===== src/rtl/uart_pkg.sv =====
// Shared types and helpers for the UART receive sniffer.
// Optional even-parity framing is selected with UART_RX_PARITY_EN.
package uart_pkg;

  localparam int unsigned BYTE_W = 8;

  typedef enum logic [2:0] {
    IDLE,
    START,
    DATA,
    PARITY,
    STOP,
    BREAK
  } rx_state_e;

  // Clock cycles per oversample tick, rounded to nearest, never below 1.
  function automatic int unsigned calc_div(input int unsigned clk_hz,
                                           input int unsigned baud,
                                           input int unsigned os);
    int unsigned d;
    int unsigned q;
    d = baud * os;
    if (d == 0) return 1;
    q = (clk_hz + d / 2) / d;
    return (q == 0) ? 1 : q;
  endfunction

endpackage


===== src/rtl/uart_rx_fifo.sv =====
// First-word-fall-through byte FIFO with push/pop and full/empty flags.
// A push while full is ignored unless a pop happens in the same cycle.
module uart_rx_fifo #(
  parameter int unsigned DEPTH = 16,
  parameter int unsigned WIDTH = 8
) (
  input  logic             clk,
  input  logic             rst,
  input  logic             push,
  input  logic [WIDTH-1:0] push_data,
  input  logic             pop,
  output logic [WIDTH-1:0] pop_data,
  output logic             empty,
  output logic             full
);

  localparam int unsigned AW = (DEPTH > 1) ? $clog2(DEPTH) : 1;
  localparam int unsigned CW = AW + 1;

  logic [WIDTH-1:0] mem_q [DEPTH];
  logic [AW-1:0]    wr_q;
  logic [AW-1:0]    rd_q;
  logic [CW-1:0]    count_q;
  logic             pop_ok;
  logic             push_ok;

  assign empty    = (count_q == '0);
  assign full     = (count_q == CW'(DEPTH));
  assign pop_ok   = pop && !empty;
  assign push_ok  = push && (!full || pop_ok);
  assign pop_data = empty ? '0 : mem_q[rd_q];

  always_ff @(posedge clk or posedge rst) begin
    if (rst) begin
      wr_q    <= '0;
      rd_q    <= '0;
      count_q <= '0;
    end else begin
      if (push_ok) wr_q <= wr_q + AW'(1);
      if (pop_ok)  rd_q <= rd_q + AW'(1);
      count_q <= count_q + CW'(push_ok) - CW'(pop_ok);
    end
  end

  // Storage carries no reset; the read mux hides stale contents while empty.
  always_ff @(posedge clk) begin
    if (push_ok) mem_q[wr_q] <= push_data;
  end

endmodule


===== src/rtl/uart_rx_sniffer.sv =====
// Oversampling UART receiver feeding a FWFT byte FIFO with valid/ready pop.
// Define UART_RX_PARITY_EN for 8E1 framing; default build is 8N1.
module uart_rx_sniffer
  import uart_pkg::*;
#(
  parameter int unsigned CLK_FREQ_HZ = 125_000_000,
  parameter int unsigned BAUD        = 115200,
  parameter int unsigned OVERSAMPLE  = 16,
  parameter int unsigned FIFO_DEPTH  = 16
) (
  input  logic              ref_clk,
  input  logic              reset,
  input  logic              uart_rx_i,
  output logic [BYTE_W-1:0] rx_data_o,
  output logic              rx_valid_o,
  input  logic              rx_ready_i,
  output logic              frame_err_o,
  output logic              parity_err_o,
  output logic              overflow_o,
  output logic              busy_o
);

  localparam int unsigned DIV   = calc_div(CLK_FREQ_HZ, BAUD, OVERSAMPLE);
  localparam int unsigned DIV_W = (DIV > 1) ? $clog2(DIV) : 1;
  localparam int unsigned OS_W  = $clog2(OVERSAMPLE);
  localparam int unsigned HALF  = OVERSAMPLE / 2;

  rx_state_e         state_q, state_d;
  logic [1:0]        sync_q;
  logic              rx_s;
  logic              rx_prev_q;
  logic [DIV_W-1:0]  div_q, div_d;
  logic [OS_W-1:0]   os_q, os_d;
  logic [2:0]        bit_q, bit_d;
  logic [BYTE_W-1:0] shift_q, shift_d;
  logic              frame_err_q, frame_err_d;
  logic              overflow_q, overflow_d;
  logic              busy_q, busy_d;
  logic              tick_c;
  logic              push_c;
  logic              fifo_empty;
  logic              fifo_full;
`ifdef UART_RX_PARITY_EN
  logic              par_bad_q, par_bad_d;
  logic              parity_err_q, parity_err_d;
`endif

  assign rx_s   = sync_q[1];
  assign tick_c = (state_q != IDLE) && (div_q == DIV_W'(DIV - 1));

  always_comb begin
    state_d     = state_q;
    div_d       = (state_q == IDLE || tick_c) ? '0 : div_q + DIV_W'(1);
    os_d        = tick_c ? os_q + OS_W'(1) : os_q;
    bit_d       = bit_q;
    shift_d     = shift_q;
    frame_err_d = 1'b0;
    push_c      = 1'b0;
`ifdef UART_RX_PARITY_EN
    par_bad_d    = par_bad_q;
    parity_err_d = 1'b0;
`endif
    case (state_q)
      IDLE: begin
        os_d  = '0;
        bit_d = '0;
`ifdef UART_RX_PARITY_EN
        par_bad_d = 1'b0;
`endif
        if (rx_prev_q && !rx_s) state_d = START;
      end
      START: begin
        // Mid-start-bit check rejects short low glitches.
        if (tick_c && os_q == OS_W'(HALF - 1)) begin
          os_d    = '0;
          state_d = rx_s ? IDLE : DATA;
        end
      end
      DATA: begin
        if (tick_c && os_q == OS_W'(OVERSAMPLE - 1)) begin
          os_d    = '0;
          shift_d = {rx_s, shift_q[BYTE_W-1:1]};
          bit_d   = bit_q + 3'd1;
`ifdef UART_RX_PARITY_EN
          if (bit_q == 3'd7) state_d = PARITY;
`else
          if (bit_q == 3'd7) state_d = STOP;
`endif
        end
      end
      PARITY: begin
`ifdef UART_RX_PARITY_EN
        if (tick_c && os_q == OS_W'(OVERSAMPLE - 1)) begin
          os_d         = '0;
          par_bad_d    = ((^shift_q) != rx_s);
          parity_err_d = par_bad_d;
          state_d      = STOP;
        end
`else
        state_d = IDLE;
`endif
      end
      STOP: begin
        if (tick_c && os_q == OS_W'(OVERSAMPLE - 1)) begin
          os_d = '0;
          if (rx_s) begin
`ifdef UART_RX_PARITY_EN
            push_c = !par_bad_q;
`else
            push_c = 1'b1;
`endif
            state_d = IDLE;
          end else begin
            frame_err_d = 1'b1;
            state_d     = BREAK;
          end
        end
      end
      BREAK: begin
        os_d = '0;
        if (rx_s) state_d = IDLE;
      end
      default: state_d = IDLE;
    endcase
    overflow_d = push_c && fifo_full && !rx_ready_i;
    busy_d     = (state_d != IDLE);
  end

  always_ff @(posedge ref_clk or posedge reset) begin
    if (reset) begin
      sync_q      <= 2'b11;
      rx_prev_q   <= 1'b1;
      state_q     <= IDLE;
      div_q       <= '0;
      os_q        <= '0;
      bit_q       <= '0;
      shift_q     <= '0;
      frame_err_q <= 1'b0;
      overflow_q  <= 1'b0;
      busy_q      <= 1'b0;
`ifdef UART_RX_PARITY_EN
      par_bad_q    <= 1'b0;
      parity_err_q <= 1'b0;
`endif
    end else begin
      sync_q      <= {sync_q[0], uart_rx_i};
      rx_prev_q   <= rx_s;
      state_q     <= state_d;
      div_q       <= div_d;
      os_q        <= os_d;
      bit_q       <= bit_d;
      shift_q     <= shift_d;
      frame_err_q <= frame_err_d;
      overflow_q  <= overflow_d;
      busy_q      <= busy_d;
`ifdef UART_RX_PARITY_EN
      par_bad_q    <= par_bad_d;
      parity_err_q <= parity_err_d;
`endif
    end
  end

  uart_rx_fifo #(
    .DEPTH (FIFO_DEPTH),
    .WIDTH (BYTE_W)
  ) u_fifo (
    .clk       (ref_clk),
    .rst       (reset),
    .push      (push_c),
    .push_data (shift_q),
    .pop       (rx_ready_i),
    .pop_data  (rx_data_o),
    .empty     (fifo_empty),
    .full      (fifo_full)
  );

  assign rx_valid_o  = !fifo_empty;
  assign frame_err_o = frame_err_q;
  assign overflow_o  = overflow_q;
  assign busy_o      = busy_q;
`ifdef UART_RX_PARITY_EN
  assign parity_err_o = parity_err_q;
`else
  assign parity_err_o = 1'b0;
`endif

endmodule


===== config.mk =====
export PLATFORM = asap7
export DESIGN_NAME = uart_rx_sniffer
export DESIGN_NICKNAME = d
export VERILOG_FILES = /design/src/rtl/uart_pkg.sv /design/src/rtl/uart_rx_fifo.sv /design/src/rtl/uart_rx_sniffer.sv
export SDC_FILE = /design/constraint.sdc
export NUM_CORES = 1
export LEC_CHECK = 0
export BUFFER_PORTS_ARGS = -buffer_cell BUFx2_ASAP7_75t_R
export CELL_PAD_IN_SITES_DETAIL_PLACEMENT = 0
export CELL_PAD_IN_SITES_GLOBAL_PLACEMENT = 1
export CORE_UTILIZATION = 30
export CORNER = WC
export CTS_CLUSTER_DIAMETER = 5
export DETAILED_ROUTE_END_ITERATION = 16
export GPL_ROUTABILITY_DRIVEN = 0
export HOLD_SLACK_MARGIN = 5.0
export PLACE_DENSITY_LB_ADDON = 0.1
export SETUP_SLACK_MARGIN = 15.0
export SLEW_MARGIN = 15
export SYNTH_ARGS = -nofsm -noshare
export SYNTH_HDL_FRONTEND = slang
export SYNTH_SLANG_ARGS = --single-unit

===== constraint.sdc =====
# times in ps, capacitances in fF
create_clock -name ref_clk -period 1017 [get_ports ref_clk]
set_clock_uncertainty 15 [all_clocks]
set_input_delay 254.25 -clock ref_clk [delete_from_list [all_inputs] [get_ports ref_clk]]
set_output_delay 254.25 -clock ref_clk [all_outputs]
set_load 1 [all_outputs]

==> results.yml, run 1 <==
synthesis:
  ys_seq_area_share_pct: 42.0
  yosys.cell_types.count: 33
  ys_warn_count: 1
  yosysTopAreaCellShare_pct: 29.0
  synth_comb_area_leader: "compound AO/OA/AOI/OAI gates"
  yosys.area_share.xor_xnor_pct: 2.00
  synth_common_cells: "135 x AOI21x1, 128 x DFFHQNx1, 95 x AND2x2"
  synth_area_um2: 129
  async_reset_ff_share_pct: 25.6
  synth-seq-cells: 172
  yosys.area_share.simple_pct: 23.7
  ys_top_cells_by_area: "DFFHQNx1 29%, DFFASRHQNx1 13%, AOI21x1 12%"
  synth_top_cell_by_area: "DFFHQNx1"
  synth.avg_cell_area_um2: 0.135
  synth_fa_ha_area_share_pct: 0.159
  yosysMostFrequentCell: "AOI21x1"
  yosys_most_used_dff: "DFFHQNx1"
  netlist_instances: 950
  synth-compound-area-share_pct: 24.9
critical_path:
  rrSetupSlack_ps: 315
  reg2reg_depth: 9
  path_cells: "BUFx3, NAND2x1, OA211x2, OR3x1, AND3x1, OA21x2, BUFx2"
  cp_num_buf_inv: 2
  worstSetupPathDepth: 7
  crit_arrival_ps: 621
  worstSetupPathType: "register to output port"
  critPathSlowestCell: "DFFASRHQNx1"
  critPathMaxStageDelay_ps: 126
  cp-end-kind: "output port"
  crit_path_start_kind: "register"
  required_ps: 748
  path_max_fanout: 44
  crit_family: "buffers and inverters"
timing:
  slew_headroom_pct: 28.8
  finalSetupTns_ps: 0
  setup_viol: 0
  fmax_mhz: 1120
  finalHoldViolations: 0
  min_period_over_period_pct: 87.5
  final.setup.worst_slack_ps: 127
  report.final.slew_viol_count: 0
  tightest_slew_ps: 228
  rsz0062_at_grt: "false"
  min_period_ps: 890
routing:
  drc: 0
  first_iter_violations: 172
  wl_m3_mm: 1.56
  vias: 8474
  m4_length_um: 103
  m2Wirelength_mm: 1.44
  drt_wl_total_mm: 3.16
  vias_per_cell: 7.41
  first_pass_iters: 3
  wl_per_cell_um: 2.76
  ant_nets: 0
pwr:
  pwr-share-seq_pct: 36.4
  p_int_uw: 317
  p_clk_share_pct: 29.9
  leakagePower_nw: 1630
  power_uw: 462
  p_comb_share_pct: 33.7
  p_per_area_nw_per_um2: 3360
  switching_share_pct: 31.1
  p_switching_uw: 144
  ir_drop_mv: 1.14
die:
  fp-row-count: 76
  core_area_um2: 423
  die_h_um: 22.7
  initial_utilization_pct: 30.4
  dieArea_um2: 516
  ios: 17
  die_w_um: 22.7
clock_network:
  clock_sinks: 172
  cts_buffer_depth: 2
  cts_tree: "done"
  clk_latency_ps: 132
  cts_setup_buffers: 0
  cts.clk_slew.worst_paths_ps: 25
  ctsHoldBuffers: 0
  cts_buffers: 17
  cts_root_buffer: "BUFx4"
  cts_resized: 0
  htree_levels: 4
finish:
  instances_no_fill: 1144
  layout-drive-gt1-share_pct: 33.7
  nFillCells: 2021
  antenna_cells: 0
  synthToLayoutAreaGrowth_pct: 7.01
  final_nets: 985
  final_util_pct: 32.5
place:
  place_ws_ps: 266
  port_buffers: 15
  place_hpwl_mm: 2.15
  placed_cells: 1113
grt:
  track_usage_pct: 7.69
  grt_pass1_vias: 7672
  grt_pass1_wl_mm: 4.68
  grt_max_degree: 50
  grt-ovfl-total: 0
run:
  maxCapViolCount: 0
outcome:
  status: "complete, no violations"
hold_path:
  hold_depth: 1
  min_path_type: "register to register"
[placed cells by master, fill, tap and decap left out, types with 3 or more instances in the layout]
cell type	count
INVx1	89
OR3x1	46
XOR2x2	4
AO21x1	7
AND5x1	4
NAND2x1	78
TIEHIx1	44
AND4x1	6
XNOR2x2	12
OR4x1	10
AND2x2	95
AOI21x1	135
AND3x1	28
OR2x2	8
OA211x2	64
DFFHQNx1	128
OAI21x1	5
NOR2x2	10
OR5x1	17
BUFx2	38
AO211x2	3
DFFASRHQNx1	44
OA21x2	64
BUFx4f	3
NOR2x1	11
INVx3	3
AND5x2	4
BUFx10	19
[final timing paths]
check / from / endpoint
setup / recovery: u_fifo.rd_q[1]$_DFFE_PP0P_ / rx_data_o[5]
hold / removal: sync_q[0]$_DFF_PP1_ / sync_q[1]$_DFF_PP1_
setup reg to reg: state_q[1]$_DFF_PP0_ / u_fifo.count_q[4]$_DFF_PP0_
hold reg to reg: sync_q[0]$_DFF_PP1_ / sync_q[1]$_DFF_PP1_
max in group asynchronous: reset / bit_q[0]$_DFFE_PP0P_
min in group asynchronous: reset / u_fifo.rd_q[2]$_DFFE_PP0P_
[area by class of cell]
type                            instances  area (um2)  share of cell area (%)
Tie cell                               45        1.97                    1.43
Clock inverter                          3       0.219                   0.159
Clock buffer                           28        5.06                    3.68
Inverter                               90        3.95                    2.87
Multi-Input combinational cell        617        65.2                    47.4
Timing Repair Buffer                   37        2.77                    2.01
Sequential cell                       172        54.0                    39.2
Tap cell                              152        4.43                    3.22
[registers in the layout, summed over array words and instances (netlist names)]
register        flops
u_fifo.mem_q      128
frame_err_o         1
busy_o              1
u_fifo.count_q      5
u_fifo.wr_q         4
overflow_o          1
state_q             3
div_q               7
rx_prev_q           1
shift_q             8
bit_q               3
os_q                4
sync_q              2
u_fifo.rd_q         4
[logic make-up after synthesis]
logic type | Yosys count
DFF | 172
AOI/OAI and AO/OA | 280
other | 2
buffers and inverters | 159
and+or+nand+nor | 320
xor gates and xnor gates | 16
adders and majority gates | 1
[through the flow]
stage	hold WS [ps]	instance area (um2)
3_5_place_dp	53.9	132
3_3_place_gp	53.1	132
6_report	53.6	138
2_1_floorplan	52.2	130
4_1_cts	53.9	138
5_1_grt	58.6	138
[power groups by stage]
stage	Sequential, mW	Combinational [mW]	Clock [mW]
after global placement	0.173	0.158	0
after detailed placement	0.173	0.157	0
after global routing	0.169	0.164	0.148
final	0.168	0.156	0.138
after floorplan	0.170	0.134	0
after CTS	0.168	0.158	0.142
[routing by layer]
layer  up-vias  GRT usage, %  share of wire [%]
M1        3245             -                  -
M2        5002          18.4                 46
M3         199          15.2                 49
M4          28          1.80                3.3
M5           0          2.11                1.6
M6           0             0                  0
M7           -             0                  0
Note: power is estimated with default switching activity, not from simulation.
==> run 2, diff against run 1 <==
--- a/config.mk
+++ b/config.mk
@@ -8,8 +8,9 @@
 export BUFFER_PORTS_ARGS = -buffer_cell BUFx2_ASAP7_75t_R
 export CELL_PAD_IN_SITES_DETAIL_PLACEMENT = 0
 export CELL_PAD_IN_SITES_GLOBAL_PLACEMENT = 1
-export CORE_UTILIZATION = 30
+export CORE_UTILIZATION = 56
 export CORNER = WC
+export CTS_BUF_LIST = BUFx8_ASAP7_75t_R
 export CTS_CLUSTER_DIAMETER = 5
 export DETAILED_ROUTE_END_ITERATION = 16
 export GPL_ROUTABILITY_DRIVEN = 0
==> run 2 against run 1 <==
Sequential power about the same. Global-route usage up 3.1 points. Non-clock buffer count down 3. First-iteration DRC count up 16%. Via count up 0.22%. Critical endpoint is now rx_data_o[6]. Largest cell class unchanged. Highest routed layer unchanged.
==> results.yml, run 2 (same netlist as run 1, synthesis figures left out) <==
critical_path:
  cp-end-kind: "output port"
  critPathMaxStageDelay_ps: 180
  critPathSlowestCell: "DFFASRHQNx1"
  reg2reg_depth: 6
  crit_arrival_ps: 583
  cp_num_buf_inv: 2
  r2r_start: "state_q[1]$_DFF_PP0_"
  rr_endpoint: "u_fifo.mem_q[11][5]$_DFFE_PP_"
  rrSetupSlack_ps: 315
  crit_family: "flip-flops"
  path_max_fanout: 18
  required_ps: 748
  crit_path_start_kind: "register"
  path_cells: "INVx1, OR3x1, AND3x1, OA21x2, BUFx2"
  worstSetupPathType: "register to output port"
finish:
  layout_commonest_cell: "AOI21x1"
  regMostFlops: "u_fifo.mem_q"
  reg.largest.list: "u_fifo.mem_q (128), shift_q (8), div_q (7)"
  final_cell_mix: "135 x AOI21x1, 128 x DFFHQNx1, 95 x AND2x2"
  layout-drive-gt1-share_pct: 33.5
  final_nets: 982
  multi_input_area_um2: 65.2
  antenna_cells: 0
  final_util_pct: 60.6
  final_area_um2: 136
  seq_area_um2: 54.0
  largest_register_ffs: 128
  nFillCells: 1180
  synthToLayoutAreaGrowth_pct: 5.76
timing:
  hold_ws_ps: 48.0
  slew_headroom_pct: 29.8
  report.final.slew_viol_count: 0
  tightest_slew_ps: 225
  min_period_over_period_pct: 83.8
  fmax_mhz: 1170
  finalHoldViolations: 0
  rsz0062_at_grt: "false"
  setup_viol: 0
  finalSetupTns_ps: 0
  min_period_ps: 853
clock_network:
  cts_setup_buffers: 0
  cts_tree: "done"
  clock_sinks: 172
  ctsHoldBuffers: 0
  htree_levels: 4
  cts_buffer_depth: 2
  clk_latency_ps: 93
  cts_resized: 0
  cts.clk_slew.worst_paths_ps: 28
  cts_root_buffer: "BUFx8"
  cts_buffers: 17
die:
  fp-row-count: 55
  die_w_um: 17.2
  ios: 17
  dieArea_um2: 294
  die_h_um: 17.2
  core_area_um2: 225
  initial_utilization_pct: 57.3
pwr:
  ir_drop_mv: 1.95
  p_comb_share_pct: 34.9
  leakagePower_nw: 1610
  p_switching_uw: 148
  p_clk_share_pct: 26.9
  p_per_area_nw_per_um2: 3250
  switching_share_pct: 33.6
  p_int_uw: 292
  pwr-share-seq_pct: 38.2
grt:
  grtUsagem4_pct: 2.43
  grt.busiest_layer: "M2"
  grt_pass1_vias: 7625
  grt-ovfl-total: 0
  grt_max_degree: 72
  grt_pass1_wl_mm: 4.04
  grt_util_m2_pct: 25.5
  use_m3_pct: 22.3
  track_usage_pct: 10.7
routing:
  m4_length_um: 210
  vias_per_cell: 7.72
  ant_nets: 0
  wl_m3_mm: 1.34
  first_iter_violations: 199
  wl_per_cell_um: 2.36
  first_pass_iters: 6
  vias: 8493
  drt_wl_total_mm: 2.60
  m2Wirelength_mm: 1.02
  drc: 0
place:
  placed_area_um2: 131
  port_buffers: 15
  place_hpwl_mm: 1.82
hold_path:
  min_path_type: "register to register"
  min_to: "sync_q[1]$_DFF_PP1_"
  hold_depth: 1
  hold_start: "sync_q[0]$_DFF_PP1_"
outcome:
  status: "complete, no violations"
run:
  maxCapViolCount: 0
## run 2: area by class of cell
cell class                      count  area share, %
Clock buffer                       19           2.44
Tap cell                          110           2.36
Inverter                           90           2.90
Sequential cell                   172           39.7
Clock inverter                     13           1.31
Multi-Input combinational cell    617           47.9
Timing Repair Buffer               34           1.89
Tie cell                           45           1.45
## run 2: worst register-to-register path, stage delays in order (launching register included)
cell	delay [ps]
DFFASRHQNx1	145
AND3x1	64
OR5x1	140
OR5x1	127
BUFx2	85
NOR2x1	86
AOI21x1	30
## run 2: how the worst max path moves through the flow
stage	start	endpoint	slack, ps	cells after the start
2_1_floorplan	u_fifo.rd_q[1]$_DFFE_PP0P_	rx_data_o[6]	367	7
3_3_place_gp	u_fifo.rd_q[2]$_DFFE_PP0P_	rx_data_o[6]	281	5
3_5_place_dp	u_fifo.rd_q[2]$_DFFE_PP0P_	rx_data_o[6]	270	5
5_1_grt	u_fifo.rd_q[2]$_DFFE_PP0P_	rx_data_o[5]	145	5
6_report	u_fifo.rd_q[2]$_DFFE_PP0P_	rx_data_o[6]	164	5
4_1_cts	u_fifo.rd_q[2]$_DFFE_PP0P_	rx_data_o[6]	165	5
## run 2: power by group through the flow
stage / combinational [mW] / clock, mW / sequential [mW]
2_1_floorplan: 0.134 / 0 / 0.170
3_3_place_gp: 0.153 / 0 / 0.174
3_5_place_dp: 0.153 / 0 / 0.174
4_1_cts: 0.153 / 0.120 / 0.169
5_1_grt: 0.160 / 0.125 / 0.170
6_report: 0.154 / 0.119 / 0.169
## run 2: stage by stage
stage	setup WS, ps	total power, mW	instances
2_1_floorplan	367	0.304	993
3_3_place_gp	281	0.327	1068
3_5_place_dp	270	0.327	1068
4_1_cts	165	0.442	1100
5_1_grt	145	0.454	1100
6_report	164	0.442	1100
## run 2: per-layer routing
metal	share of wire, %	vias to the layer above
M3	52	404
M4	8.1	29
M2	39	4820
M5	1.2	0
M6	0	0
M7	0	-
M1	-	3240
==> run 3, diff against run 2 <==
--- a/config.mk
+++ b/config.mk
@@ -8,7 +8,7 @@
 export BUFFER_PORTS_ARGS = -buffer_cell BUFx2_ASAP7_75t_R
 export CELL_PAD_IN_SITES_DETAIL_PLACEMENT = 0
 export CELL_PAD_IN_SITES_GLOBAL_PLACEMENT = 1
-export CORE_UTILIZATION = 56
+export CORE_UTILIZATION = 52
 export CORNER = WC
 export CTS_BUF_LIST = BUFx8_ASAP7_75t_R
 export CTS_CLUSTER_DIAMETER = 5
==> constraint.sdc (replaced) <==
# times in ps, capacitances in fF
create_clock -name ref_clk -period 885 [get_ports ref_clk]
set_clock_uncertainty 15 [all_clocks]
set_input_delay 221.25 -clock ref_clk [delete_from_list [all_inputs] [get_ports ref_clk]]
set_output_delay 221.25 -clock ref_clk [all_outputs]
set_load 1 [all_outputs]
==> run 3 against run 2 <==
Combinational power grew 16%. Wire length up 2.9%. Highest routed layer unchanged. Clock-buffer cell count down 1. Via count is 1.5% higher. Register-to-register slack lost 120 ps. Clock power is 8% higher. Critical path type unchanged. Total power grew 13%. Sequential share of layout area grew 0.060 points. Non-clock buffer count increased by 4. Largest cell class unchanged. Sequential power is 14% higher. Largest power group unchanged.
==> results.yml, run 3 (same netlist as run 1, synthesis figures left out) <==
clock_network:
  cts.clk_slew.worst_paths_ps: 28
  cts_buffers: 17
  clock_sinks: 172
  htree_levels: 4
  cts_root_buffer: "BUFx8"
  cts_tree: "done"
  cts_setup_buffers: 0
  ctsHoldBuffers: 0
  cts_buffer_depth: 2
  cts_resized: 0
  clk_latency_ps: 93
timing:
  report.final.slew_viol_count: 0
  hold_ws_ps: 55.0
  setup_viol: 0
  tightest_slew_ps: 228
  rsz0062_at_grt: "false"
  slew_headroom_pct: 28.9
  finalHoldViolations: 0
  final.setup.worst_slack_ps: 82.3
  min_period_ps: 803
  fmax_mhz: 1250
  finalSetupTns_ps: 0
  min_period_over_period_pct: 90.7
die:
  dieArea_um2: 314
  fp-row-count: 57
  initial_utilization_pct: 53.4
  core_area_um2: 241
  ios: 17
  die_w_um: 17.7
  die_h_um: 17.7
routing:
  wl_m3_mm: 1.38
  vias_per_cell: 7.79
  drt_wl_total_mm: 2.68
  drc: 0
  ant_nets: 0
  first_iter_violations: 189
  vias: 8619
  m4_length_um: 192
  m2Wirelength_mm: 1.07
  wl_per_cell_um: 2.42
  first_pass_iters: 4
pwr:
  ir_drop_mv: 1.44
  leakagePower_nw: 1600
  p_per_area_nw_per_um2: 3680
  power_uw: 500
finish:
  layout_commonest_cell: "AOI21x1"
  final_cell_mix: "135 x AOI21x1, 128 x DFFHQNx1, 95 x AND2x2"
  synthToLayoutAreaGrowth_pct: 5.60
  instances_no_fill: 1107
  final_nets: 986
  regMostFlops: "u_fifo.mem_q"
  final_util_pct: 56.4
  antenna_cells: 0
  nFillCells: 1232
  multi_input_area_um2: 65.2
  largest_register_ffs: 128
  seq_area_um2: 54.0
  reg.largest.list: "u_fifo.mem_q (128), shift_q (8), div_q (7)"
  layout-drive-gt1-share_pct: 33.7
  final_area_um2: 136
outcome:
  status: "complete, no violations"
critical_path:
  cp_num_buf_inv: 3
  path_max_fanout: 20
  cp-end-kind: "output port"
  critPathMostFrequentCell: "BUFx2"
  crit_path_start_kind: "register"
  required_ps: 649
  critPathMaxStageDelay_ps: 88
  worstSetupPathType: "register to output port"
  crit_family: "buffers and inverters"
  path_cells: "INVx1, BUFx2, OA211x2, OR3x1, AND3x1, OA21x2, BUFx2"
  critPathSlowestCell: "DFFASRHQNx1"
  crit_arrival_ps: 566
grt:
  grt_pass1_vias: 8028
  grt_max_degree: 49
  grt-ovfl-total: 0
  track_usage_pct: 10.4
  grt_pass1_wl_mm: 4.20
hold_path:
  min_path_type: "register to register"
place:
  port_buffers: 15
  place_hpwl_mm: 1.85
  placed_cells: 1076
  placed_area_um2: 131
  place_ws_ps: 191
run:
  maxCapViolCount: 0
run 3: final timing paths:
kind,start,depth (start not counted),slack [ps],to
max,u_fifo.rd_q[0]$_DFFE_PP0P_,7,82,rx_data_o[5]
min,sync_q[0]$_DFF_PP1_,1,55,sync_q[1]$_DFF_PP1_
max reg2reg,state_q[1]$_DFF_PP0_,6,194,u_fifo.mem_q[11][4]$_DFFE_PP_
min reg2reg,sync_q[0]$_DFF_PP1_,1,55,sync_q[1]$_DFF_PP1_
max in group asynchronous,reset,3,525,bit_q[1]$_DFFE_PP0P_
min in group asynchronous,reset,2,169,u_fifo.count_q[1]$_DFF_PP0_
run 3: layout make-up:
cell class / instances / share of cell area (%)
inverter: 90 / 2.91
tie: 45 / 1.45
clock buffer: 18 / 2.32
tap: 114 / 2.45
timing repair buffer: 38 / 2.07
clock inverter: 13 / 1.02
sequential: 172 / 39.8
multi-input combinational: 617 / 48.0
run 3: routing by layer:
layer	share of wire, %	track usage [%]
M3	52	22.0
M4	7.2	1.94
M2	40	24.7
M6	0	0
M7	0	0
M5	0.93	1.55
run 3: power by group:
group	total, mW	internal, mW	switching, mW
clock network	0.129	0.0599	0.0690
logic	0.179	0.0925	0.0851
registers	0.192	0.180	0.0117
